--- src/rtl/alu_operand_fetch.sv ---
// rtl/alu_operand_fetch.sv - issue stage: decode, register file, scoreboard, bypass, registered operand output
module alu_operand_fetch #(
  parameter int WIDTH = 16,
  parameter int NREGS = 8
) (
  input  logic             clk,
  input  logic             rst_n,
  input  logic             in_valid,
  output logic             in_ready,
  input  logic [15:0]      instr,
  output logic             out_valid,
  input  logic             out_ready,
  output logic [2:0]       alu_op,
  output logic [WIDTH-1:0] a,
  output logic [WIDTH-1:0] b,
  output logic [2:0]       rd_tag,
  input  logic             wb_en,
  input  logic [2:0]       wb_rd,
  input  logic [WIDTH-1:0] wb_data,
  output logic             illegal
);

  localparam logic [2:0] OP_ADD  = 3'b010;
  localparam logic [2:0] OP_ADDI = 3'b101;

  // Architectural state
  logic [WIDTH-1:0] rf_q [NREGS];
  logic [NREGS-1:0] pending_q, pending_d;

  // Output register
  logic             out_valid_q, out_valid_d;
  logic [2:0]       alu_op_q, alu_op_d;
  logic [WIDTH-1:0] a_q, a_d;
  logic [WIDTH-1:0] b_q, b_d;
  logic [2:0]       rd_tag_q, rd_tag_d;
  logic             illegal_q, illegal_d;

  // Decoded fields
  logic [2:0]       opcode, rd, rs, rt;
  logic [6:0]       imm7;
  logic [WIDTH-1:0] imm_sext;
  logic             is_addi, is_illegal, is_rtype;

  // Hazard / handshake
  logic             wb_hit_rs, wb_hit_rt, wb_hit_rd;
  logic             haz_rs, haz_rt, haz_rd, hazard;
  logic             out_free, accept, load;
  logic [WIDTH-1:0] rs_val, rt_val;
  logic [NREGS-1:0] wb_mask, set_mask;

  // Split the instruction word into fields and classify the opcode
  always_comb begin
    opcode     = instr[15:13];
    rd         = instr[12:10];
    rs         = instr[9:7];
    rt         = instr[6:4];
    imm7       = instr[6:0];
    imm_sext   = {{(WIDTH-7){imm7[6]}}, imm7};
    is_addi    = (opcode == OP_ADDI);
    is_illegal = opcode[2] & opcode[1];
    is_rtype   = ~is_addi & ~is_illegal;
  end

  // Operand read with same-cycle write-back bypass; R0 is hardwired to zero
  always_comb begin
    wb_hit_rs = wb_en && (wb_rd == rs);
    wb_hit_rt = wb_en && (wb_rd == rt);
    wb_hit_rd = wb_en && (wb_rd == rd);
    if (rs == 3'd0)     rs_val = '0;
    else if (wb_hit_rs) rs_val = wb_data;
    else                rs_val = rf_q[rs];
    if (rt == 3'd0)     rt_val = '0;
    else if (wb_hit_rt) rt_val = wb_data;
    else                rt_val = rf_q[rt];
  end

  // Scoreboard hazards: a pending register is only safe if its write-back lands this cycle
  always_comb begin
    haz_rs   = pending_q[rs] & ~wb_hit_rs;
    haz_rt   = is_rtype & pending_q[rt] & ~wb_hit_rt;
    haz_rd   = (rd != 3'd0) & pending_q[rd] & ~wb_hit_rd;
    hazard   = ~is_illegal & (haz_rs | haz_rt | haz_rd);
    out_free = ~out_valid_q | out_ready;
    in_ready = out_free & ~hazard;
    accept   = in_valid & in_ready;
    load     = accept & ~is_illegal;
  end

  // Next state: scoreboard update (set beats clear) and output register load
  always_comb begin
    wb_mask     = wb_en ? (NREGS'(1) << wb_rd) : '0;
    set_mask    = (load && (rd != 3'd0)) ? (NREGS'(1) << rd) : '0;
    pending_d   = (pending_q & ~wb_mask) | set_mask;
    out_valid_d = load | (out_valid_q & ~out_ready);
    illegal_d   = accept & is_illegal;
    alu_op_d    = alu_op_q;
    a_d         = a_q;
    b_d         = b_q;
    rd_tag_d    = rd_tag_q;
    if (load) begin
      alu_op_d = is_addi ? OP_ADD : opcode;
      a_d      = rs_val;
      b_d      = is_addi ? imm_sext : rt_val;
      rd_tag_d = rd;
    end
  end

  // Output register, illegal pulse and scoreboard state
  always_ff @(posedge clk or negedge rst_n) begin
    if (!rst_n) begin
      out_valid_q <= 1'b0;
      alu_op_q    <= '0;
      a_q         <= '0;
      b_q         <= '0;
      rd_tag_q    <= '0;
      illegal_q   <= 1'b0;
      pending_q   <= '0;
    end else begin
      out_valid_q <= out_valid_d;
      alu_op_q    <= alu_op_d;
      a_q         <= a_d;
      b_q         <= b_d;
      rd_tag_q    <= rd_tag_d;
      illegal_q   <= illegal_d;
      pending_q   <= pending_d;
    end
  end

  // Register file write port; writes to R0 are dropped
  always_ff @(posedge clk or negedge rst_n) begin
    if (!rst_n) begin
      for (int i = 0; i < NREGS; i++) rf_q[i] <= '0;
    end else if (wb_en && (wb_rd != 3'd0)) begin
      rf_q[wb_rd] <= wb_data;
    end
  end

  assign out_valid = out_valid_q;
  assign alu_op    = alu_op_q;
  assign a         = a_q;
  assign b         = b_q;
  assign rd_tag    = rd_tag_q;
  assign illegal   = illegal_q;

endmodule

--- config.mk ---
export PLATFORM = ihp-sg13g2
export DESIGN_NAME = alu_operand_fetch
export DESIGN_NICKNAME = d
export VERILOG_FILES = /design/src/rtl/alu_operand_fetch.sv
export SDC_FILE = /design/constraint.sdc
export NUM_CORES = 1
export LEC_CHECK = 0
export ABC_AREA = 1
export CORE_ASPECT_RATIO = 1.75
export CORE_MARGIN = 22
export CORE_UTILIZATION = 40
export DETAILED_ROUTE_END_ITERATION = 12
export DONT_BUFFER_PORTS = 1
export PLACE_DENSITY_LB_ADDON = 0.2
export RECOVER_POWER = 25
export SLEW_MARGIN = 10
export SYNTH_ARGS = -nofsm -noshare
export SYNTH_HDL_FRONTEND = slang
export SYNTH_SLANG_ARGS = --single-unit
--- constraint.sdc ---
create_clock -name clk -period 1.3 [get_ports clk]
set_input_delay 0.065 -clock clk [delete_from_list [all_inputs] [get_ports clk]]
set_output_delay 0.065 -clock clk [all_outputs]
set_load 0.02 [all_outputs]
# After elaboration in Yosys (flattened, before gate mapping)
# Index checks and enable logic that the tools add are counted.
classes:
  addsub: 0
  n_mul: 0
  n_div: 0
  magnitude_cmp: 7
  n_eq_ne: 4
  shifts: 2
  muxes: 23
  n_bitwise: 31
  reduce_logical: 10
op_table:
  columns: ["operator", "count"]
  rows:
  - ["$mux W16", 10]
  - ["$bwmux W128", 1]
  - ["$bmux W16 S3", 2]
  - ["$demux W16 S3", 1]
  - ["$mux W8", 2]
  - ["$shl A1 B3 Y8 const A", 2]
  - ["$and A1 B1 Y1", 13]
  - ["$ge A4 B4 Y1 const B", 3]
  - ["$lt A3 B4 Y1 const B", 3]
  - ["$not A3 Y4", 3]
  - ["$bmux W1 S3", 3]
  - ["$eq A3 B3 Y1", 3]
  - ["$and A8 B8 Y8", 1]
  - ["$not A1 Y1", 8]
  - ["$not A8 Y8", 1]
  - ["$or A8 B8 Y8", 1]
  - ["$logic_and A1 B1 Y1", 6]
  - ["$logic_not A3 Y1", 2]
  - ["$reduce_bool A3 Y1", 2]
  - ["$lt A4 B1 Y1 const B", 1]
  - ["$or A1 B1 Y1", 4]
  - ["$eq A3 B3 Y1 const B", 1]
  - ["$mux W1", 3]
  - ["$mux W3", 1]
totals:
  ff_bits: 176
  latchBits: 0
  ram_bits: 0
  mem_bits_ro: 0
  inputBits: 40
  word_cells: 92
  mem_count: 0

# Depth between registers and ports, before layout
# Gate-level depths: netlist of run 1.
depth:
  word_depth: 15
  depth_mapped: 13
  mapped_depth_nobuf: 12

# Least setup slack after synthesis of run 1
# Ideal clock, no wire load.
synth_timing:
  kind: "input to register"
  startpoint: "input port instr[9]"
  endpoint: "register rd_tag_q[1], in the netlist rd_tag[1]"
  setup_ns: 0.123
  arrival_ns: 1.022
  setup_slack_ns: 0.155
  path_stages: 12
  n_path_buf: 4
  path_cell_list: "buf_2 -> buf_2 -> nand3_1 -> nand2_1 -> nor2b_1 -> nand2_1 -> nand3_1 -> nand3_1 -> nor4_2 -> buf_8 -> buf_4 -> a21oi_1"
synth_via:
  elab_chain_len: 11
synth_lines:
  columns: ["element", "line_no", "text"]
  rows:
  - ["from (decl)", "10", "input logic [15:0] instr,"]
  - ["parallel branches: the longest is 3 deep, another holds $bmux W1 S3", null, null]
  - ["$and A1 B1 Y1 (*)", "79", "haz_rs = pending_q[rs] & ~wb_hit_rs;"]
  - ["$or A1 B1 Y1 (*) (2 in series)", "82", "hazard = ~is_illegal & (haz_rs | haz_rt | haz_rd);"]
  - ["$and A1 B1 Y1 (*)", "82", null]
  - ["$not A1 Y1 (*)", "84", "in_ready = out_free & ~hazard;"]
  - ["$and A1 B1 Y1 (*)", "84", null]
  - ["$and A1 B1 Y1 (*)", "85", "accept = in_valid & in_ready;"]
  - ["$and A1 B1 Y1 (*)", "86", "load = accept & ~is_illegal;"]
  - ["to (signal assigned)", "123", "rd_tag_q <= rd_tag_d;"]
  - ["to (decl)", "35", "logic [2:0] rd_tag_q, rd_tag_d;"]
# Mark *: on every way between the ends. The select of a mux whose other input is x is not followed.
# A chain may end at the register's enable or synchronous reset.

# Final worst setup path of run 1
layout_timing:
  startpoint: "register pending_q[5]"
  endpoint: "output port in_ready"
layout_via:
  elab_chain_len: 9
layout_lines:
  columns: ["element", "line_no", "text"]
  rows:
  - ["from (decl)", "28", "logic [NREGS-1:0] pending_q, pending_d;"]
  - ["from (signal assigned)", "125", "pending_q <= pending_d;"]
  - ["$bmux W1 S3", "80", "haz_rt = is_rtype & pending_q[rt] & ~wb_hit_rt;"]
  - ["$mux W1 (implied by the code)", "80", null]
  - ["$and A1 B1 Y1 (2 in series)", "80", null]
  - ["$or A1 B1 Y1", "82", null]
  - ["$or A1 B1 Y1 (*)", "82", null]
  - ["$and A1 B1 Y1 (*)", "82", null]
  - ["$not A1 Y1 (*)", "84", null]
  - ["$and A1 B1 Y1 (*)", "84", null]
  - ["to (decl)", "9", "output logic in_ready,"]
# Mark *: on every way between the ends. The rest lies on a longest branch, timed or not. The select of a mux whose other input is x is not followed.

==> results of run 1 <==
## how the worst max path moves through the flow
| stage | start | endpoint | slack (ns) | cells after the start |
|---|---|---|---|---|
| after floorplan | instr[9] | rd_tag[1] | 0.16 | 12 |
| after global placement | instr[9] | a[14] | -0.17 | 10 |
| after detailed placement | instr[9] | a[5] | -0.15 | 10 |
| after CTS | pending_q[5] | in_ready | -0.03 | 9 |
| after global routing | pending_q[4] | in_ready | -0.14 | 9 |
| final | pending_q[5] | in_ready | -0.02 | 9 |
## per-stage QoR
step | setup WS (ns) | std cells | TNS (ns) | area [um2]
after floorplan | 0.155 | 1151 | 0 | 16100
final | -0.0223 | 1300 | -0.142 | 19100
after CTS | -0.0344 | 1294 | -0.0344 | 18800
after global routing | -0.141 | 1300 | -3.81 | 19100
after global placement | -0.169 | 1200 | -1.11 | 16500
after detailed placement | -0.153 | 1200 | -1.84 | 16500
## where the power goes
part | internal [uW] | switching [uW] | total (uW)
sequential | 8250 | 845 | 9090
combinational | 893 | 1040 | 1930
clock | 3650 | 1690 | 5340
## cells by family after synthesis
| logic type | count (synthesis) |
|---|---|
| compound gates | 393 |
| buf+inv | 184 |
| xor+xnor | 5 |
| mux | 2 |
| flops | 160 |
| simple gates | 407 |
## critical path: cells and delay by family (launching register included)
kind | cells | cell delay (ns)
and+or+nand+nor | 3 | 0.25
DFF | 1 | 0.18
buffers and inverters | 3 | 0.25
AOI/OAI and AO/OA | 3 | 0.20
## timing repair
action / 4_1_cts / 5_1_grt
resized for setup: 15 / 34
gates cloned: 0 / 0
endpoints found under the setup margin: 35 / 46
endpoints found under the hold margin: 221 / 13
hold buffers: 42 / 2
pin swaps: 6 / 2
setup buffers: 3 / 4
## layer usage
metal   vias up  global-route usage, %  routed length (um)
Metal3      349                   12.9               16900
Metal4        5                  0.693                2830
Metal2     4215                   25.6               22900
Metal1     4272                      -                   -
Metal5        -                      0                  31
## state kept, by name, summed over array words and instances, names as in the netlist
name,count
a,16
alu_op,3
b,16
illegal,1
out_valid,1
pending_q,8
rd_tag,3
rf_q,112
## cells in the mapped netlist, drive strengths merged
cell,count
a21o,1
a21oi,122
a221oi,5
a22oi,26
and3,1
buf,86
dfrbpq,160
inv,98
mux2,2
nand2,241
nand2b,14
nand3,39
nand3b,1
nor2,62
nor2b,17
nor3,22
nor4,1
o21ai,239
or2,9
xnor2,3
xor2,2
## final cells by class
type / count / area (um2) / share of cell area [%]
repair buffers: 186 / 2230 / 11.6
inverters: 98 / 553 / 2.89
multi-input cells: 807 / 7000 / 36.6
flip-flops and latches: 160 / 7850 / 41.0
clock buffers: 49 / 1500 / 7.86
==> results by group, run 1 <==
Route
  – Vias: ~9k
  – Total Wirelength: 42.7 mm
  – Pre-Repair DR Iteration Count: 5
  – Post-route ant nets: 0
  – DR iter-0 viols: ~580
  – Vias per cell: between 6 and 7
  – Drt wl/cell: approximately 33 um
  – Number of remaining DRC errors: 0

Cells and area
  – Commonest non-fill, non-tap cell in the layout: o21ai_1
  – Core Util, Final: approximately 48%
  – Commonest non-fill, non-tap cells in the layout: o21ai_1 (239), nand2_1 (235), dfrbpq_1 (156), a21oi_1 (117), buf_1 (98)
  – N_diodes: 0
  – Share of layout cells above drive strength 1: under 10%
  – Nets@finish: between 1k and 1.5k
  – Area delta synth->final: 18.7%
  – Fillcell total: ~2.4k

Floorplan
  – Die Y: between 300 and 400 um
  – Core ar.: between 40,000 and 50,000 um2
  – Die Span X: around 200 um
  – # rows: 70
  – I/O pins: 81
  – DIE AREA: about 60,000 um2
  – Num tapcells: 0
  – Initial core utilization: between 40% and 50%

Clock tree
  – CTS tree: done
  – CTS Root Cell: buf_8
  – Inserted Clock Buffers: 49
  – Skew-Pair Late Insertion Delay: between 0.3 and 0.4 ns
  – Htree depth: 5
  – CTS sink cnt: between 150 and 200
  – Worst-path clk slew: 0.03 ns
  – Clock tree buffer depth: 3

STA
  – WHS: -0.164 ns
  – Tcrit/Tclk final: 102%
  – Final setup viols: 11
  – Slew headroom: roughly three quarters
  – Tightest Pin Transition: between 0.6 and 0.7 ns
  – Max-fanout violation count: 3
  – Final Skew: slightly above 0.006 ns
  – Setup ws final: -0.0223 ns
  – RSZ-0062 raised after global routing: yes
  – Fmax: ~760 MHz
  – Minimum clock period: 1.32 ns
  – Final Hold Fails: ~130
  – Max Slew Vio Count: 0

Synthesis
  – Synthesized area: between 15,000 and 20,000 um2
  – Multiplexer share of the synthesized area: less than 1%
  – Largest family of logic cells by synthesized area: compound AO/OA/AOI/OAI gates
  – Syn avg cell area: approximately 14 um2
  – Yosys synthesis warning count: 1
  – Sequential area share after synthesis: ~49%
  – Simple-gate share of the synthesized area: roughly a fifth
  – Synth area leaders: dfrbpq_1 (49%), o21ai_1 (13%), nand2_1 (11%)
  – Synth cell types: 27
  – Mapped Nets: about 1.2k
  – Synth area leader: dfrbpq_1
  – Yosys reg bits: 160
  – Mapped Cells: 1,151
  – Compound-Gate Fraction of Synth Area: a little under a quarter
  – XOR/XNOR share of the synthesized area: less than 1%
  – Area share of the largest cell type after synthesis: 48.6%

Critical path
  – Crit path largest cell delay: approximately 0.18 ns
  – CP Launch Type: flip-flop
  – Cell mode on critical path: nand3_1
  – CP Capture Type: output port
  – Reg2Reg Launch Point: pending_q[5]
  – R2R Setup Slk: -0.02 ns
  – Slowest cell on crit path: dfrbpq_2
  – WS Path Type: flip-flop to output port
  – Crit-path cells: inv_1, a21oi_1, o21ai_1, nand2_1, nand3_1, nand3_1, buf_1, a21oi_2, buf_8
  – Depth of the worst register-to-register path: 12
  – FF-to-FF End: b[13]
  – Critical path arrival: about 1.3 ns
  – Critical path required time: roughly 1.2 ns
  – Crit-path max FO: 3

Global routing
  – First-pass GRT wire length: roughly 63 mm
  – Number of global-route vias before repair: 8,506
  – Antenna violations before repair: 0
  – Pin count of the biggest net entering global routing: between 150 and 200
  – GRT overflow: 0
  – Gr usage total: a little under a tenth

Pwr
  – Maximum VDD drop: between 30,000 and 40,000 uV
  – Leak: roughly 1.4 uW
  – Power, Total: between 15,000 and 20,000 uW
  – Pwr per Cell Area: 856 nW/um2

Placed design
  – Port bufs: 0
  – Dpl hpwl: a little under 30 mm
  – Gp weighted congestion: just over 0.5

Run
  – Maxcap violations: 0

Outcome
  – Status: finished, violations left
  – Failing checks: hold timing, fanout limit, setup timing

Hold path
  – Hold WC Path Type: input pin to async pin
No activity file was read; power rests on OpenSTA's default activity.
==> inputs of run 2 (changes only) <==
--- a/config.mk
+++ b/config.mk
@@ -6,12 +6,13 @@
 export NUM_CORES = 1
 export LEC_CHECK = 0
 export ABC_AREA = 1
+export CAP_MARGIN = 10
 export CORE_ASPECT_RATIO = 1.75
 export CORE_MARGIN = 22
 export CORE_UTILIZATION = 40
 export DETAILED_ROUTE_END_ITERATION = 12
 export DONT_BUFFER_PORTS = 1
-export PLACE_DENSITY_LB_ADDON = 0.2
+export PLACE_DENSITY_LB_ADDON = 0.25
 export RECOVER_POWER = 25
 export SLEW_MARGIN = 10
 export SYNTH_ARGS = -nofsm -noshare
==> results by group, run 2 (synthesis results as in run 1) <==
Clock tree
  – CTS sink cnt: 160
  – Inserted Clock Buffers: between 40 and 50
  – Worst-path clk slew: approximately 0.030 ns
  – CTS Root Cell: buf_8
  – Htree depth: 5
  – CTS tree: done
  – Clock tree buffer depth: 3
  – Skew-Pair Late Insertion Delay: between 0.3 and 0.4 ns

Cells and area
  – Reg with most FFs: rf_q
  – Nets@finish: 1,343
  – Share of layout cells above drive strength 1: a little over an eighth
  – Core Util, Final: 49.3%
  – Largest register FFs: around 110
  – Commonest non-fill, non-tap cells in the layout: o21ai_1 (239), nand2_1 (216), dfrbpq_1 (155), a21oi_1 (112), inv_1 (89)
  – Commonest non-fill, non-tap cell in the layout: o21ai_1
  – Area delta synth->final: 22.5%
  – Finished Cell Area: approximately 20,000 um2

Run
  – Maxcap violations: 0

Route
  – Vias per cell: 6.82
  – Post-route ant nets: 0
  – DR iter-0 viols: ~570
  – Metal3 WL post-DR: between 15 and 20 mm
  – Total Wirelength: between 40 and 50 mm
  – Number of remaining DRC errors: 0
  – Drt wl/cell: 32.7 um
  – Vias: 8,887
  – Pre-Repair DR Iteration Count: 5
  – Wire length on Metal2: 22.0 mm
  – Top Metal Used: Metal5
  – Metal4 WL: about 3.6 mm

Floorplan
  – DIE AREA: about 61,000 um2
  – Initial core utilization: ~40%
  – Num tapcells: 0
  – Die Y: just over 300 um
  – Die Span X: between 150 and 200 um
  – # rows: 70
  – I/O pins: between 80 and 90
  – Core ar.: ~40,000 um2

Outcome
  – Status: finished, violations left
  – Failing checks: hold timing, fanout limit, setup timing

STA
  – Tightest Pin Transition: ~0.47 ns
  – Fmax: ~740 MHz
  – Slew headroom: roughly four fifths
  – WHS: -0.160 ns
  – Setup ws final: -0.0512 ns
  – Max Slew Vio Count: 0
  – Tcrit/Tclk final: 104%
  – RSZ-0062 raised after global routing: yes
  – Final setup viols: 22
  – Final Hold Fails: 98
  – Final Skew: around 0.0094 ns
  – Max-fanout violation count: 3
  – Minimum clock period: 1.35 ns

Critical path
  – WS Path Type: flip-flop to output port
  – Critical path required time: roughly 1.2 ns
  – Crit-path max FO: 4
  – CP Launch Type: flip-flop
  – R2R Setup Slk: -0.04 ns
  – Critical path arrival: between 1 and 1.5 ns
  – CP Capture Type: output port

Hold path
  – Hold WC Path Type: input pin to async pin

Global routing
  – Antenna violations before repair: 1
  – Pin count of the biggest net entering global routing: approximately 160
  – First-pass GRT wire length: just over 60 mm
  – Number of global-route vias before repair: 8,235
  – Gr usage total: around 9.2%
  – GRT overflow: 0

Pwr
  – Leak: around 1.4 uW
  – Maximum VDD drop: about 12,000 uV
  – Pwr per Cell Area: roughly 840 nW/um2

Placed design
  – Dpl hpwl: 29.2 mm
  – Cell area after placement: 16,600 um2
  – DP Worst Slack: -0.0707 ns
  – Port bufs: 0
  – Gp weighted congestion: 0.523
[run 2: cell count changes in the layout (fill, tap and decap cells not counted), moves of 3 or more]
cell / delta
nand2_1: -19
nand2_2: +19
buf_1: -16
buf_16: +11
nor2_1: -7
nor2_2: +7
buf_2: +6
a21oi_1: -5
a21oi_2: +5
buf_8: +4
inv_1: -4
inv_2: +4
dlygate4sd3_1: -3
[run 2: final timing paths]
check / cells past startpoint / endpoint / from
setup / recovery: 9 / in_ready / pending_q[2]
hold / removal: 0 / rf_q[105] / rst_n
setup reg to reg: 12 / b[1] / pending_q[2]
hold reg to reg: 2 / rf_q[39] / rf_q[39]
max in group asynchronous: 1 / rf_q[86] / rst_n
min in group clk: 4 / b[15] / instr[6]
[run 2: through the flow]
step / TNS (ns) / hold WS [ns] / instances / total power, uW
2_1_floorplan: 0 / 0.161 / 1151 / 10200
3_3_place_gp: -0.356 / 0.167 / 1200 / 10800
4_1_cts: -0.0368 / -0.0723 / 1293 / 16300
6_report: -0.380 / -0.160 / 1303 / 16600
5_1_grt: -3.38 / 0.0106 / 1303 / 17200
3_5_place_dp: -1.22 / 0.168 / 1200 / 10800
[run 2: what timing repair did]
action | 4_1_cts | 5_1_grt
setup endpoints to repair | 35 | 47
setup buffers | 4 | 5
endpoints found under the hold margin | 223 | 17
resized for setup | 14 | 93
hold buffers | 40 | 3
pin swaps | 5 | 5
[run 2: cell type report]
type / instances / area, um2
flip-flops and latches: 160 / 7850
inverters: 98 / 561
diodes: 2 / 10.9
repair buffers: 187 / 2690
fillers: 2313 / 20300
clock buffers: 49 / 1500
multi-input cells: 807 / 7120
[run 2: report_power, final]
group          switching [uW]  total (uW)  internal [uW]
logic                    1100        2120           1020
registers                 874        9120           8250
clock network            1700        5350           3650
total                    3680       16600          12900
[run 2: critical path, stage by stage, from the launching register on]
cell and delay (ns):
dfrbpq_2 0.21, nor2_2 0.06, nor2_1 0.04, nand2_1 0.03, nand3_1 0.09, nand3_1 0.06
nand3_1 0.12, buf_2 0.11, a21oi_2 0.09, buf_8 0.10
[run 2: per-layer routing]
metal   track usage [%]  up-vias
Metal5                0        -
Metal4            0.634        6
Metal3             12.8      407
Metal2             25.0     4196
Metal1                -     4278
==> inputs of run 3 (changes only) <==
--- a/config.mk
+++ b/config.mk
@@ -5,7 +5,7 @@
 export SDC_FILE = /design/constraint.sdc
 export NUM_CORES = 1
 export LEC_CHECK = 0
-export ABC_AREA = 1
+export ABC_AREA = 0
 export CAP_MARGIN = 10
 export CORE_ASPECT_RATIO = 1.75
 export CORE_MARGIN = 22
==> constraint.sdc (replaced) <==
create_clock -name clk -period 1.66 [get_ports clk]
set_input_delay 0.083 -clock clk [delete_from_list [all_inputs] [get_ports clk]]
set_output_delay 0.083 -clock clk [all_outputs]
set_load 0.02 [all_outputs]
==> results by group, run 3 <==
Clock tree
  – CTS tree: done
  – Worst-path clk slew: around 0.030 ns
  – CTS Root Cell: buf_8
  – Clock tree buffer depth: 3
  – CTS Hold Bufs: a little over 40
  – CTS resizes: 0
  – Inserted Clock Buffers: 49
  – Skew-Pair Late Insertion Delay: 0.37 ns
  – Htree depth: 5
  – CTS sink cnt: between 150 and 200
  – Post-CTS setup buffer count: 0

Placed design
  – Placed cell count: about 700
  – Port bufs: 0
  – Gp weighted congestion: just over 0.5
  – Dpl hpwl: between 20 and 25 mm

STA
  – Final Skew: 0.00925 ns
  – Tightest Pin Transition: approximately 0.44 ns
  – Tcrit/Tclk final: between 90% and 100%
  – Setup TNS: 0 ns
  – RSZ-0062 raised after global routing: no
  – Final Hold Fails: between 100 and 150
  – Max Slew Vio Count: 0
  – Final setup viols: 0
  – WHS: -0.142 ns
  – Fmax: about 630 MHz
  – Slew headroom: 82.5%
  – Minimum clock period: around 1.6 ns
  – Max-fanout violation count: 1

Route
  – Post-route ant nets: 0
  – Total Wirelength: around 37 mm
  – Drt wl/cell: about 46 um
  – Vias per cell: roughly 7.9
  – DR iter-0 viols: about 480
  – Number of remaining DRC errors: 0
  – Pre-Repair DR Iteration Count: 6
  – Vias: ~6.3k

Global routing
  – Pin count of the biggest net entering global routing: ~140
  – Gr usage total: 8.06%
  – Number of global-route vias before repair: ~6.3k
  – Antenna violations before repair: 0
  – GRT overflow: 0
  – First-pass GRT wire length: roughly 53 mm

Pwr
  – Maximum VDD drop: roughly 7700 uV
  – Pwr per Cell Area: around 750 nW/um2
  – Leak: ~1.5 uW
  – Power, Total: 13,300 uW

Critical path
  – Crit path largest cell delay: around 0.40 ns
  – CP Capture Type: flip-flop
  – CP Buf/Inv Count: 1
  – Depth of the worst register-to-register path: 8
  – Crit-path cells: mux4_1, nor2b_1, a22oi_1, o21ai_1, nor3_2, nand3_1, dlygate4sd3_1, o21ai_1
  – R2R Setup Slk: ~0.08 ns
  – Levels on crit path: 8
  – Reg2Reg Launch Point: pending_q[1]
  – Critical path arrival: ~1.8 ns
  – Critical path required time: between 1.5 and 2 ns
  – Crit-path max FO: 5
  – Top delay family on crit path: buffers and inverters
  – Slowest cell on crit path: dlygate4sd3_1
  – CP Launch Type: flip-flop
  – Crit path from: pending_q[1]
  – Cell mode on critical path: o21ai_1
  – WS Path Type: flip-flop to flip-flop

Cells and area
  – Fillcell total: approximately 2.2k
  – Core Util, Final: between 40% and 50%
  – Commonest non-fill, non-tap cells in the layout: mux2_1 (175), dfrbpq_1 (160), buf_1 (44), dlygate4sd3_1 (43), nor2_1 (41)
  – Nets@finish: about 840
  – Reg with most FFs: rf_q
  – Share of layout cells above drive strength 1: approximately 8.1%
  – Multi-input logic area: just over 7000 um2
  – Commonest non-fill, non-tap cell in the layout: mux2_1
  – Largest register FFs: around 110
  – Area delta synth->final: 11.1%
  – Register area: between 7000 and 8000 um2
  – N_diodes: 0
  – Fin cells: 800

Synthesis
  – Top FF cell, synth: dfrbpq_1
  – Most frequent cell after synthesis: mux2_1
  – Syn avg cell area: around 22 um2
  – Yosys reg bits: 160
  – Synth area leader: dfrbpq_1
  – Mapped Cells: around 740
  – Synth area leaders: dfrbpq_1 (49%), mux2_1 (20%), mux4_1 (8.3%)
  – Sequential area share after synthesis: roughly 50%
  – Yosys synthesis warning count: 1
  – Synth cell types: 30
  – Area share of the largest cell type after synthesis: roughly 49%
  – Top post-synthesis cells by count: mux2_1 (175), dfrbpq_1 (160), buf_1 (52), nor2_1 (41), mux4_1 (35)
  – Mapped Nets: about 800
  – Synthesized area: roughly 16,000 um2

Floorplan
  – Initial core utilization: slightly above 40%
  – # rows: ~70
  – Core ar.: roughly 40,000 um2
  – Num tapcells: 0
  – DIE AREA: approximately 60,000 um2
  – Die Y: just over 300 um
  – Die Span X: slightly below 200 um
  – I/O pins: 81

Outcome
  – Status: finished, violations left
  – Failing checks: hold timing, fanout limit

Hold path
  – Hold WC Path Type: input pin to async pin

Run
  – Maxcap violations: 0
## run 3: cell types whose count changed after synthesis, moves of 35 or more
| cell | change |
|---|---|
| a21oi_1 | -89 |
| inv_1 | -82 |
| nand2_1 | -218 |
| o21ai_1 | -211 |
| mux2_1 | +173 |
| mux4_1 | +35 |
## run 3: cell families (layout without fill, tap and decap cells)
family	Yosys count	after routing	synth area share, %
compound gates	115	115	7.76
xor+xnor	7	7	0.636
buf+inv	98	161	6.34
flops	160	160	49.1
mux	210	210	28.2
simple gates	147	147	7.99
## run 3: layer usage
layer	up-vias	routed length (um)	GRT usage, %
Metal3	238	14100	10.5
Metal5	-	5	0
Metal4	4	1760	0.373
Metal1	2995	-	-
Metal2	3063	20900	22.9
## run 3: final timing paths
| check | end |
|---|---|
| hold reg to reg | pending_q[0] |
| max in group asynchronous | rf_q[93] |
| hold / removal | rf_q[91] |
| min in group clk | b[8] |
| setup / recovery | alu_op[0] |
| setup reg to reg | alu_op[0] |
## run 3: per-stage QoR
step	cell area [um2]	setup WS, ns
6_report	17800	0.0803
3_5_place_dp	15500	0.122
4_1_cts	17600	0.0946
3_3_place_gp	15500	0.105
2_1_floorplan	16000	0.419
5_1_grt	17800	0.00377
## run 3: report_power, final
part	internal (uW)	total [uW]	switching (uW)
clock network	2860	4140	1290
registers	6640	7470	827
logic	1080	1720	631
## run 3: final cells by class
class	instances	area share, %
Timing Repair Buffer	99	6.81
Sequential cell	160	44.2
Inverter	13	0.399
Clock buffer	49	8.47
Multi-Input combinational cell	479	40.2
